<file path="src/rtl/store_pkg.sv">
// -----------------------------------------------------------------------------
// store_pkg
// Shared definitions for the store datapath: MIPS store opcodes, instruction
// field bit positions, the store-width classification and small helpers.
// Build option: STORE_ALIGN_CHECK_EN (used in store.sv) enables alignment
// fault detection.
// -----------------------------------------------------------------------------
package store_pkg;

    // Store opcodes (instruction[31:26])
    localparam logic [5:0] OP_SW = 6'b101011;
    localparam logic [5:0] OP_SH = 6'b101001;
    localparam logic [5:0] OP_SB = 6'b101000;

    // I-type instruction field positions
    localparam int OPCODE_MSB = 31;
    localparam int OPCODE_LSB = 26;
    localparam int RS_MSB     = 25;
    localparam int RS_LSB     = 21;
    localparam int RT_MSB     = 20;
    localparam int RT_LSB     = 16;
    localparam int IMM_MSB    = 15;
    localparam int IMM_LSB    = 0;

    // Width class of the access carried by the current instruction
    typedef enum logic [1:0] {
        ST_NONE = 2'd0,
        ST_BYTE = 2'd1,
        ST_HALF = 2'd2,
        ST_WORD = 2'd3
    } store_kind_e;

    // Map an opcode onto its store width; anything unknown is not a store.
    function automatic store_kind_e decode_kind(input logic [5:0] opcode);
        store_kind_e kind;
        case (opcode)
            OP_SW:   kind = ST_WORD;
            OP_SH:   kind = ST_HALF;
            OP_SB:   kind = ST_BYTE;
            default: kind = ST_NONE;
        endcase
        return kind;
    endfunction

    // Sign-extend a 16-bit immediate to 32 bits.
    function automatic logic [31:0] sign_ext16(input logic [15:0] imm);
        return {{16{imm[15]}}, imm};
    endfunction

endpackage

</file>
<file path="src/rtl/store_agu.sv">
// -----------------------------------------------------------------------------
// store_agu
// Address generation unit: effective address = base + sign-extended imm,
// wrapping modulo 2^32 (no overflow detection). Purely combinational; the
// result is registered by the parent.
// Ports:
//   base    in  32  register-file value of rs
//   imm     in  16  instruction immediate
//   ea      out 32  effective byte address
// -----------------------------------------------------------------------------
module store_agu
    import store_pkg::*;
(
    input  logic [31:0] base,
    input  logic [15:0] imm,
    output logic [31:0] ea
);

    logic [31:0] imm_ext_s;

    // Sign extension of the displacement
    always_comb begin
        imm_ext_s = sign_ext16(imm);
    end

    // Wrapping 32-bit add; carry-out intentionally discarded
    always_comb begin
        ea = base + imm_ext_s;
    end

endmodule

</file>
<file path="src/rtl/store.sv">
// -----------------------------------------------------------------------------
// store
// Store unit for a MIPS-style pipeline. Every cycle it samples an I-type
// instruction with its rs/rt register values, computes the effective address,
// and presents a registered memory write (address, lane-replicated data,
// little-endian byte enables, write strobe) one cycle later.
// Build option: define STORE_ALIGN_CHECK_EN to suppress misaligned SH/SW
// writes and flag them on 'misaligned'; otherwise 'misaligned' is always 0 and
// the offending low address bits are ignored.
// Ports:
//   clk           in  1   rising-edge clock
//   reset         in  1   synchronous active-high reset
//   instruction   in  32  [31:26] opcode, [25:21] rs, [20:16] rt, [15:0] imm
//   Read_data1    in  32  rs value (base)
//   Read_data2    in  32  rt value (store data)
//   address       out 32  registered effective byte address
//   write_enable  out 1   registered write strobe
//   write_data    out 32  registered lane-aligned data
//   byte_en       out 4   registered byte enables (bit i -> data[8i+7:8i])
//   misaligned    out 1   registered alignment fault flag
// -----------------------------------------------------------------------------
module store
    import store_pkg::*;
(
    input  logic        clk,
    input  logic        reset,
    input  logic [31:0] instruction,
    input  logic [31:0] Read_data1,
    input  logic [31:0] Read_data2,
    output logic [31:0] address,
    output logic        write_enable,
    output logic [31:0] write_data,
    output logic [3:0]  byte_en,
    output logic        misaligned
);

    logic [5:0]  opcode_s;
    logic [15:0] imm_s;
    logic [31:0] ea_s;
    store_kind_e kind_s;

    logic        next_we_s;
    logic [3:0]  next_be_s;
    logic [31:0] next_wd_s;
    logic        next_mis_s;

    logic [31:0] address_r;
    logic        write_enable_r;
    logic [31:0] write_data_r;
    logic [3:0]  byte_en_r;
    logic        misaligned_r;

    // Register indices come from the register file upstream; here they are
    // only carried in the instruction word.
    logic        unused_fields_s;

    // Instruction field extraction
    always_comb begin
        opcode_s        = instruction[OPCODE_MSB:OPCODE_LSB];
        imm_s           = instruction[IMM_MSB:IMM_LSB];
        unused_fields_s = ^{instruction[RS_MSB:RS_LSB], instruction[RT_MSB:RT_LSB]};
    end

    store_agu u_agu (
        .base (Read_data1),
        .imm  (imm_s),
        .ea   (ea_s)
    );

    // Lane steering and byte-enable generation for the sampled instruction
    always_comb begin
        kind_s     = decode_kind(opcode_s);
        next_we_s  = 1'b0;
        next_be_s  = 4'b0000;
        next_wd_s  = 32'h0000_0000;
        next_mis_s = 1'b0;

        case (kind_s)
            ST_WORD: begin
                next_we_s = 1'b1;
                next_be_s = 4'b1111;
                next_wd_s = Read_data2;
            end
            ST_HALF: begin
                // Halfword is replicated into both halves; addr[1] picks the half.
                next_we_s = 1'b1;
                next_be_s = ea_s[1] ? 4'b1100 : 4'b0011;
                next_wd_s = {2{Read_data2[15:0]}};
            end
            ST_BYTE: begin
                // Byte is replicated into all lanes; addr[1:0] picks the lane.
                next_we_s = 1'b1;
                next_be_s = 4'b0001 << ea_s[1:0];
                next_wd_s = {4{Read_data2[7:0]}};
            end
            default: begin
                next_we_s  = 1'b0;
                next_be_s  = 4'b0000;
                next_wd_s  = 32'h0000_0000;
                next_mis_s = 1'b0;
            end
        endcase

`ifdef STORE_ALIGN_CHECK_EN
        // A misaligned halfword/word never reaches memory; the address is
        // still registered so the fault handler can see where it pointed.
        if (((kind_s == ST_WORD) && (ea_s[1:0] != 2'b00)) ||
            ((kind_s == ST_HALF) && ea_s[0])) begin
            next_we_s  = 1'b0;
            next_be_s  = 4'b0000;
            next_wd_s  = 32'h0000_0000;
            next_mis_s = 1'b1;
        end else begin
            next_mis_s = 1'b0;
        end
`endif
    end

    // Output registers; reset discards whatever was sampled on that edge
    always_ff @(posedge clk) begin
        if (reset) begin
            address_r      <= 32'h0000_0000;
            write_enable_r <= 1'b0;
            write_data_r   <= 32'h0000_0000;
            byte_en_r      <= 4'b0000;
            misaligned_r   <= 1'b0;
        end else begin
            address_r      <= ea_s;
            write_enable_r <= next_we_s;
            write_data_r   <= next_wd_s;
            byte_en_r      <= next_be_s;
            misaligned_r   <= next_mis_s;
        end
    end

    // Drive ports straight from flops
    always_comb begin
        address      = address_r;
        write_enable = write_enable_r;
        write_data   = write_data_r;
        byte_en      = byte_en_r;
        misaligned   = misaligned_r;
    end

endmodule

</file>
<file path="config.mk">
export PLATFORM = asap7
export DESIGN_NAME = store
export DESIGN_NICKNAME = d
export VERILOG_FILES = /design/src/rtl/store_pkg.sv /design/src/rtl/store_agu.sv /design/src/rtl/store.sv
export SDC_FILE = /design/constraint.sdc
export NUM_CORES = 1
export LEC_CHECK = 0
export BUFFER_PORTS_ARGS = -buffer_cell BUFx2_ASAP7_75t_R
export CORE_MARGIN = 3
export CORE_UTILIZATION = 51
export CORNER = WC
export DETAILED_ROUTE_END_ITERATION = 7
export PLACE_DENSITY = 0.9
export RECOVER_POWER = 50
export SLEW_MARGIN = 20
export SYNTH_ARGS = -nofsm -noshare
export SYNTH_HDL_FRONTEND = slang
export SYNTH_SLANG_ARGS = --single-unit
</file>
<file path="constraint.sdc">
# times in ps, capacitances in fF
create_clock -name clk -period 1095 [get_ports clk]
set_input_delay 109.5 -clock clk [delete_from_list [all_inputs] [get_ports clk]]
set_output_delay 109.5 -clock clk [all_outputs]
set_load 10 [all_outputs]
</file>
# Yosys cells after proc, flatten, opt, wreduce, memory -nomap -nowiden

Cells that the tools add are included.

Bits of input ports: 98
Output and inout bits: 70
Flip-flop bits (word level): 69
Word-level logic and storage cells: 18

Reductions and logical operators: 1
Equality and inequality tests: 6
Shifts and indexed selects: 1
Add/sub/neg operators: 1
Mux-type cells: 5

Operators with widths:

| operator                                                              | number |
|---|---|
| 32-bit one-hot mux with 3 select lines                                | 1 |
| 32-bit adder                                                          | 1 |
| 6-bit equality test, second input constant                            | 3 |
| 4-bit one-hot mux with 3 select lines                                 | 1 |
| 2-bit one-hot mux with 3 select lines                                 | 1 |
| 2-bit equality test, second input constant                            | 2 |
| 4-bit two-way mux                                                     | 1 |
| 1-bit by 2-bit << shifter with 4-bit output, first input constant     | 1 |
| 3-bit OR reduction                                                    | 1 |
| 2-bit by 1-bit equality test with 1-bit output, second input constant | 1 |
| 1-bit two-way mux                                                     | 1 |

# Longest topological paths before layout

Gate-level depths: netlist of the first run.

Depth in word-level cells: 5
Depth in mapped cells: 10
Mapped depth without buffers: 9

# By module

Synthesis of the first run repeated with hierarchy kept, for this count alone.

Cells, all modules: 546
Area, all modules: 67.301 um2

Modules (own cells, without submodules):

| module    | times used | seq. area each (um2) | area each (um2) | cells an instance |
|---|---|---|---|---|
| store     | 1          | 20.120               | 35.808          | 268 |
| store_agu | 1          | 0.000                | 31.493          | 278 |

# Worst setup path before layout of the first run

No wires, ideal clock.

Path type: input -> register
From: input port instruction[0]
To: register address_r[14] (netlist: address[14])
Cell stages on the path: 10
Buffers on the path: 1
Required time: 1066.8 ps
Slack: 570.8 ps
Setup time: 28.2 ps
Arrival: 496.1 ps
Path through: AND2x2 > FAx1 > INVx1 > MAJx2 > OA211x2 > OA21x2 > AO21x1 > BUFx2 > XOR2x2 > AND2x2

Cells in the longest elaborated chain, start to end: 1

Ends and longest elaborated chain:

| what                 | RTL line        | RTL |
|---|---|---|
| from (decl)          | store.sv:27     | `input logic [31:0] instruction,` |
| 32-bit adder         | store_agu.sv:28 | `ea = base + imm_ext_s;` |
| to (signal assigned) | store.sv:128    | `address_r <= ea_s;` |
| to (decl)            | store.sv:47     | `logic [31:0] address_r;` |

Every way passes these cells.
A chain may end at the register's enable or synchronous reset.

==> metrics.txt, run 1 <==
outcome=finished, violations left; violated checks=max-slew violations; layout filler cell count=695; Detailed Route WL=1820 microns; sequential fraction of the synthesis area=0.290; chip width=17.7 microns; fraction of layout cells with a size suffix above 1=0.497; Post-DRT Antenna Nets=0; Commonest cells post-synth=INVx1, DFFHQNx1, AND2x2, BUFx2, AO32x1; post-synthesis simple-gate area fraction=0.227; synth-to-layout area growth=20.1%; Hold Path Class=input port to flop; area fraction in compound gates after synthesis=0.230; setup tns final=0 ps; Critical Path RT=1180 ps; DPL Wire Length=1530 microns; largest net degree at the start of global routing=41; fin worst setup slack=525 ps; Yosys warnings=1; Total GRT Usage=0.0674; vias in the first global route=5,090; most frequent cell after synthesis=INVx1; Placed Cells=770; Synth area leaders=DFFHQNx1, AND2x2, INVx1, XOR2x2, XNOR2x2; via density per instance=7.01; Syn Inst Count=574; Core Rows=42; min-delay src=Read_data2[6]; Max Cap Violations=0; IO Pins=168; slew of the pin with the lowest slew margin=434 ps; post-cts hold buffer count=0; #FFs+latches synth=69; Crit path arrival time=655 ps; DRT Pass-1 Iters=4; Crit Path Max Fanout=40; number of cells on the worst hold path=2; peak supply drop=0.887 mV; RSZ-0062 raised after global routing=false; Max-slew headroom=-0.355; area occupied by multi-input gates=41.5 sq um; PD cells=2350 nW/um^2; WHS Endpoint=write_data[22]$_SDFF_PP0_; top-area cell type share of the netlist area=0.290; synth unique cells=45; CTS max path bufs=2; Initial DRC Count=175; Post-CTS Resized=0; grt ovf=0; H-tree depth=3; Root Buffer Master=BUFx4; FFs w/ async S/R, synth=0; first-pass GRT wire length=2650 microns; Post-CTS Setup Repair Bufs=0; Finished Layout Cells=786; starting density of the core=0.527; FMAX=1760 MHz; clock sinks=69; register area=20.1 sq um; Core Area=132 sq um; Vias=5,511; Syn Area/Cell=0.121 sq um; total CTS buffers=9; Setup-failing EPs final=0; Worst-path clk slew=38 ps; layout net count=796; Setup WS pre-CTS=477 ps; post-layout min period=570 ps; critical path class=input port to flop; largest family of logic cells by synthesized area=compound AO/OA/AOI/OAI gates; fin crit share=0.520; Hold Fails Final Rpt=0; Adder-Cell Fraction of Synth Area=0.0256; max-slew violation count=41; die area=312 sq um; crit end category=flop; # DRC=0; xor and xnor area share after synthesis=0.119; netlist area before placement=69.4 sq um; Mapped Nets=673; CTS tree=built; placer congestion estimate=0.574; top cell type by total area after synthesis=DFFHQNx1; Leak=1010 nW; DR WL/cell=2.31 microns; die height=17.7 microns; ys flop type=DFFHQNx1; CP Launch Type=input port; IO Port Bufs=156; antenna diode count=0; CP Launch Point=reset
==> cells in the final DEF (no fill, tap or decap), drive strengths merged, types with 9 or more instances in the layout <==
cell / netlist / routed
INV: 95 / 95
OA21: 14 / 14
AO21: 29 / 29
AND4: 11 / 11
MAJ: 12 / 12
XNOR2: 25 / 25
AO32: 30 / 30
XOR2: 26 / 26
AND2: 68 / 68
NAND2: 14 / 14
AND3: 14 / 14
OR4: 11 / 11
DFFHQN: 69 / 69
OR3: 11 / 11
NOR2: 20 / 20
OR2: 9 / 9
BUF: 45 / 172
OA211: 13 / 13
==> layer usage <==
metal  wire [microns]  vias to the layer above  global-route usage  part of all wire
M6                  0                        0                   0                 0
M7                  0                        -                   0                 0
M5                118                        0              0.0299             0.065
M2                642                     2820               0.137              0.35
M4                303                       90              0.0405              0.17
M3                753                      424               0.124              0.41
M1                  -                     2177                   -                 -
==> kinds of logic after synthesis <==
family          count (synthesis)
xor+xnor                       51
other cells                     1
compound gates                132
buf+inv                       140
simple gates                  168
flops                          69
fa+ha+maj                      13
==> where the power goes <==
part | internal [mW] | switching [mW]
combinational | 0.0245 | 0.0336
sequential | 0.0632 | 0.000897
clock | 0.0492 | 0.0230
==> metrics by stage <==
step	utilization	hold WS, ps	instance area (sq um)	power, mW
after floorplan	-	120	69.4	0.113
after global placement	0.607	150	80.0	0.125
after detailed placement	0.607	150	80.0	0.126
after CTS	0.634	45.0	83.5	0.196
after global routing	0.633	42.5	83.3	0.200
final	0.633	46.9	83.3	0.195
==> sequential cells by signal, indices dropped and copies added (netlist names) <==
register / cells
byte_en: 4
write_enable: 1
write_data: 32
address: 32
==> worst max-delay path by stage <==
stage | end | slack [ps]
final | write_data[24]$_SDFF_PP0_ | 525
after CTS | address[25]$_SDFF_PP0_ | 579
after global routing | write_data[25]$_SDFF_PP0_ | 497
after global placement | address[25]$_SDFF_PP0_ | 484
after floorplan | address[14]$_SDFF_PP0_ | 571
after detailed placement | address[25]$_SDFF_PP0_ | 477
==> worst max-delay path, cell delays in order <==
cell	delay, ps
BUFx2	69
INVx1	187
OA211x2	179
AND2x2	55
AO32x1	45
==> cell type report <==
class / count / share of cell area
multi-input combinational: 364 / 0.499
tie: 1 / 0.000525
tap: 84 / 0.0294
timing repair buffer: 157 / 0.137
inverter: 95 / 0.0501
clock buffer: 15 / 0.0387
clock inverter: 1 / 0.00385
sequential: 69 / 0.242
Note: power is estimated with default switching activity, not from simulation.
==> inputs of run 2 (changes only) <==
==> constraint.sdc (replaced) <==
# times in ps, capacitances in fF
create_clock -name clk -period 570 [get_ports clk]
set_input_delay 57 -clock clk [delete_from_list [all_inputs] [get_ports clk]]
set_output_delay 57 -clock clk [all_outputs]
set_load 10 [all_outputs]
==> run 2 against run 1 <==
  * Via count increased by 3.3%
  * Clock-buffer cell count is 3 lower
  * Routed wire length up 2.4%
  * Die area is the same
  * The run now ends clean
  * Sequential share of layout area decreased by 0.27 points
  * Worst hold slack worse by 27 ps
  * Sequential power grew 91%
  * Non-clock buffer count is 28 higher
  * Largest cell class unchanged
==> metrics.txt, run 2 (synthesized netlist as in run 1, its figures left out) <==
Post-CTS Resized=0; register area=20.1 sq um; largest net degree at the start of global routing=40; first-pass GRT wire length=2720 microns; Setup-failing EPs final=0; post-cts hold buffer count=23; peak supply drop=1.48 mV; Total GRT Usage=0.0690; fraction of layout cells with a size suffix above 1=0.516; slew of the pin with the lowest slew margin=226 ps; RSZ-0062 raised after global routing=false; synth-to-layout area growth=21.5%; Post-DRT Antenna Nets=0; placer congestion estimate=0.576; Hold Path Class=input port to flop; Hold Fails Final Rpt=0; Net Switching=0.111 mW; Root Buffer Master=BUFx4; fin crit share=0.744; Core Area=132 sq um; layout filler cell count=623; Flop pwr share=0.370; CTS max path bufs=2; Int Power=0.221 mW; outcome=complete, no violations; area occupied by multi-input gates=41.5 sq um; chip width=17.7 microns; via density per instance=6.99; Crit Path Max Fanout=7; CP Launch Type=input port; layout net count=824; Vias=5,693; vias in the first global route=5,244; PD cells=3950 nW/um^2; Critical Path RT=640 ps; die area=312 sq um; DRT Pass-1 Iters=4; grt ovf=0; DR WL/cell=2.29 microns; clock sinks=69; FMAX=2360 MHz; antenna diode count=0; IO Pins=168; commonest non-fill, non-tap cell in the layout=BUFx2; CTS tree=built; Initial DRC Count=195; Post-CTS Setup Repair Bufs=0; # DRC=0; Crit path arrival time=493 ps; Core Rows=42; Clk pwr share=0.286; H-tree depth=3; Detailed Route WL=1860 microns; critical path class=input port to flop; crit end category=flop; post-layout power=0.333 mW; total CTS buffers=9; combinational share of power=0.344; starting density of the core=0.527; IO Port Bufs=156; DPL Wire Length=1520 microns; Max-slew headroom=0.294; post-layout min period=424 ps; Max Cap Violations=0; Worst-path clk slew=35 ps; Leak=1020 nW; die height=17.7 microns; setup tns final=0 ps; Sw Share=0.333; max-slew violation count=0; commonest cells after routing, fill and taps aside=BUFx2, INVx1, DFFHQNx1, AND2x2, AO32x1
[run 2: changes by cell type in the layout (fill, tap and decap cells not counted), moves of 2 or more]
cell	delta
BUFx10	+2
INVx5	+2
BUFx24	-4
BUFx2	+27
[run 2: power by group through the flow]
stage               Sequential [mW]  Combinational (mW)  Clock, mW
floorplan                     0.128              0.0891          0
CTS                           0.123               0.115     0.0963
global route                  0.123               0.119      0.100
global placement              0.128               0.112          0
detailed placement            0.128               0.113          0
finish                        0.123               0.115     0.0951
[run 2: stage by stage]
stage	util	hold WS, ps	setup slack [ps]	instances	area [sq um]
finish	0.640	19.8	146	814	84.2
global route	0.640	16.2	140	814	84.2
CTS	0.640	0.487	148	812	84.3
detailed placement	0.610	98.3	47.8	773	80.2
global placement	0.610	97.8	55.4	773	80.2
floorplan	-	67.9	98.3	574	69.4
[run 2: worst paths after layout]
check	startpoint	cells past startpoint	slack (ps)	end
hold / removal	Read_data2[31]	3	20	write_data[31]$_SDFF_PP0_
setup / recovery	instruction[0]	10	146	address[14]$_SDFF_PP0_
[run 2: area by class of cell]
type,count,area share
Multi-Input combinational cell,364,0.493
Sequential cell,69,0.239
Timing Repair Buffer,185,0.161
Inverter,95,0.0495
Tap cell,84,0.0291
Clock buffer,12,0.0209
Clock inverter,4,0.00710
Tie cell,1,0.000519
[run 2: routing by layer]
| metal | part of all wire | vias up | track usage | wire length [microns] |
|---|---|---|---|---|
| M1 | - | 2233 | - | - |
| M7 | 0 | - | 0 | 0 |
| M4 | 0.17 | 83 | 0.0389 | 317 |
| M2 | 0.34 | 2909 | 0.141 | 628 |
| M3 | 0.42 | 464 | 0.124 | 772 |
| M6 | 0 | 0 | 0 | 0 |
| M5 | 0.076 | 4 | 0.0356 | 141 |
[run 2: worst max-delay path: stages]
cell and delay [ps]:
BUFx2 28, AND2x2 35, FAx1 30, INVx1 32
MAJx2 50, OA211x2 56, OA21x2 48, AO21x1 65
XOR2x2 63, AND2x2 29
==> inputs of run 3 (changes only) <==
==> constraint.sdc (replaced) <==
# times in ps, capacitances in fF
create_clock -name clk -period 432 [get_ports clk]
set_input_delay 43.2 -clock clk [delete_from_list [all_inputs] [get_ports clk]]
set_output_delay 43.2 -clock clk [all_outputs]
set_load 10 [all_outputs]
==> run 3 against run 2 <==
  * Final cell count up 8.0%
  * Routed wire length grew 7.4%
  * Worst setup slack worse by 96 ps
  * Critical path depth decreased by 2
  * Flip-flop and latch count unchanged
  * Global-route usage is 0.56 points higher
  * Clock power rose by 23%
  * Via count up 5.9%
  * Worst hold slack got worse by 16 ps
  * Sequential share of layout area fell by 1.3 points
  * First-iteration DRC count down 39%
==> metrics.txt, run 3 (synthesized netlist as in run 1, its figures left out) <==
Post-DRT Antenna Nets=0; critical path class=input port to flop; Hold Fails Final Rpt=0; H-tree depth=3; Vias=6,031; DPL Wire Length=1660 microns; FMAX=2620 MHz; Crit path arrival time=452 ps; Worst-path clk slew=38 ps; # DRC=0; commonest cells after routing, fill and taps aside=BUFx2, INVx1, DFFHQNx1, AND2x2, AO32x1; PD cells=4950 nW/um^2; IO Port Bufs=156; final core utilization=0.677; Sw Share=0.349; Core Rows=42; antenna diode count=0; outcome=complete, no violations; CTS tree=built; layout net count=889; clock sinks=69; combinational share of power=0.366; Placed Cells=835; CTS max path bufs=2; placer congestion estimate=0.587; chip width=17.7 microns; Core Area=132 sq um; grt ovf=0; DRT Pass-1 Iters=4; crit end category=flop; commonest non-fill, non-tap cell in the layout=BUFx2; Critical Path RT=502 ps; DR WL/cell=2.27 microns; Root Buffer Master=BUFx4; post-layout power=0.442 mW; post-layout min period=382 ps; Max Cap Violations=0; die area=312 sq um; slew of the pin with the lowest slew margin=152 ps; layout filler cell count=612; Leak=1090 nW; RSZ-0062 raised after global routing=false; first-pass GRT wire length=2940 microns; Total GRT Usage=0.0746; max-slew violation count=0; starting density of the core=0.527; total CTS buffers=9; synth-to-layout area growth=28.5%; Post-CTS Resized=0; Flop pwr share=0.368; Net Switching=0.154 mW; Setup-failing EPs final=0; IO Pins=168; Detailed Route WL=2000 microns; Initial DRC Count=119; Int Power=0.287 mW; Finished Layout Cells=879; vias in the first global route=5,689; fin crit share=0.883; Hold Path Class=input port to flop; Crit Path Max Fanout=4; fraction of layout cells with a size suffix above 1=0.557; die height=17.7 microns; Clk pwr share=0.265; via density per instance=6.86; largest net degree at the start of global routing=40; CP Launch Type=input port; Max-slew headroom=0.525; WHS=3.82 ps; peak supply drop=2.13 mV
==> run 3: cell types whose count changed in the layout (fill, tap and decap cells not counted) <==
cell          before  now
BUFx2            184  245
BUFx3              0    3
BUFx10             2    0
BUFx6f             1    2
CKINVDCx6p67       0    1
INVx1             94   93
INVx2              1    2
INVx3              1    2
INVx5              2    1
INVx6              0    1
==> run 3: worst paths after layout <==
kind                      startpoint                         to  cells past startpoint
worst max-delay path   Read_data1[1]     address[31]$_SDFF_PP0_                      8
worst min-delay path  Read_data2[31]  write_data[31]$_SDFF_PP0_                      3
==> run 3: cell type report <==
type / count / area [sq um] / area share
multi-input combinational: 364 / 41.5 / 0.466
clock inverter: 6 / 1.04 / 0.0116
clock buffer: 10 / 1.36 / 0.0152
tap: 84 / 2.45 / 0.0275
sequential: 69 / 20.1 / 0.226
timing repair buffer: 250 / 18.4 / 0.207
tie: 1 / 0.0437 / 0.000491
inverter: 95 / 4.18 / 0.0469
==> run 3: per-layer routing <==
layer	GRT usage	routed length, microns
M6	0	0
M4	0.0425	334
M3	0.145	877
M5	0.0353	140
M2	0.142	645
M7	0	0
==> run 3: what timing repair did <==
action                    in CTS  in global routing
setup buffers                  0                  0
hold buffers                  28                  0
hold endpoints to repair      23                  0
==> run 3: power by group through the flow <==
stage	sequential [mW]	combinational, mW	clock, mW
5_1_grt	0.163	0.168	0.123
3_3_place_gp	0.169	0.157	0
4_1_cts	0.163	0.163	0.117
2_1_floorplan	0.168	0.118	0
3_5_place_dp	0.169	0.159	0
6_report	0.163	0.162	0.117
==> run 3: worst max-delay path: stages <==
cell and delay (ps):
BUFx2 35, AO222x2 70, AND5x1 45, OA211x2 58, OA211x2 63, AOI221x1 49
OA211x2 55, OA21x2 31
==> run 3: through the flow <==
stage	area (sq um)	setup TNS, ps	setup WS (ps)
floorplan	69.4	-9.51	-9.51
global placement	85.0	-414	-33.5
detailed placement	85.0	-580	-43.3
CTS	89.4	0	57.1
global route	89.1	0	42.7
finish	89.1	0	50.4
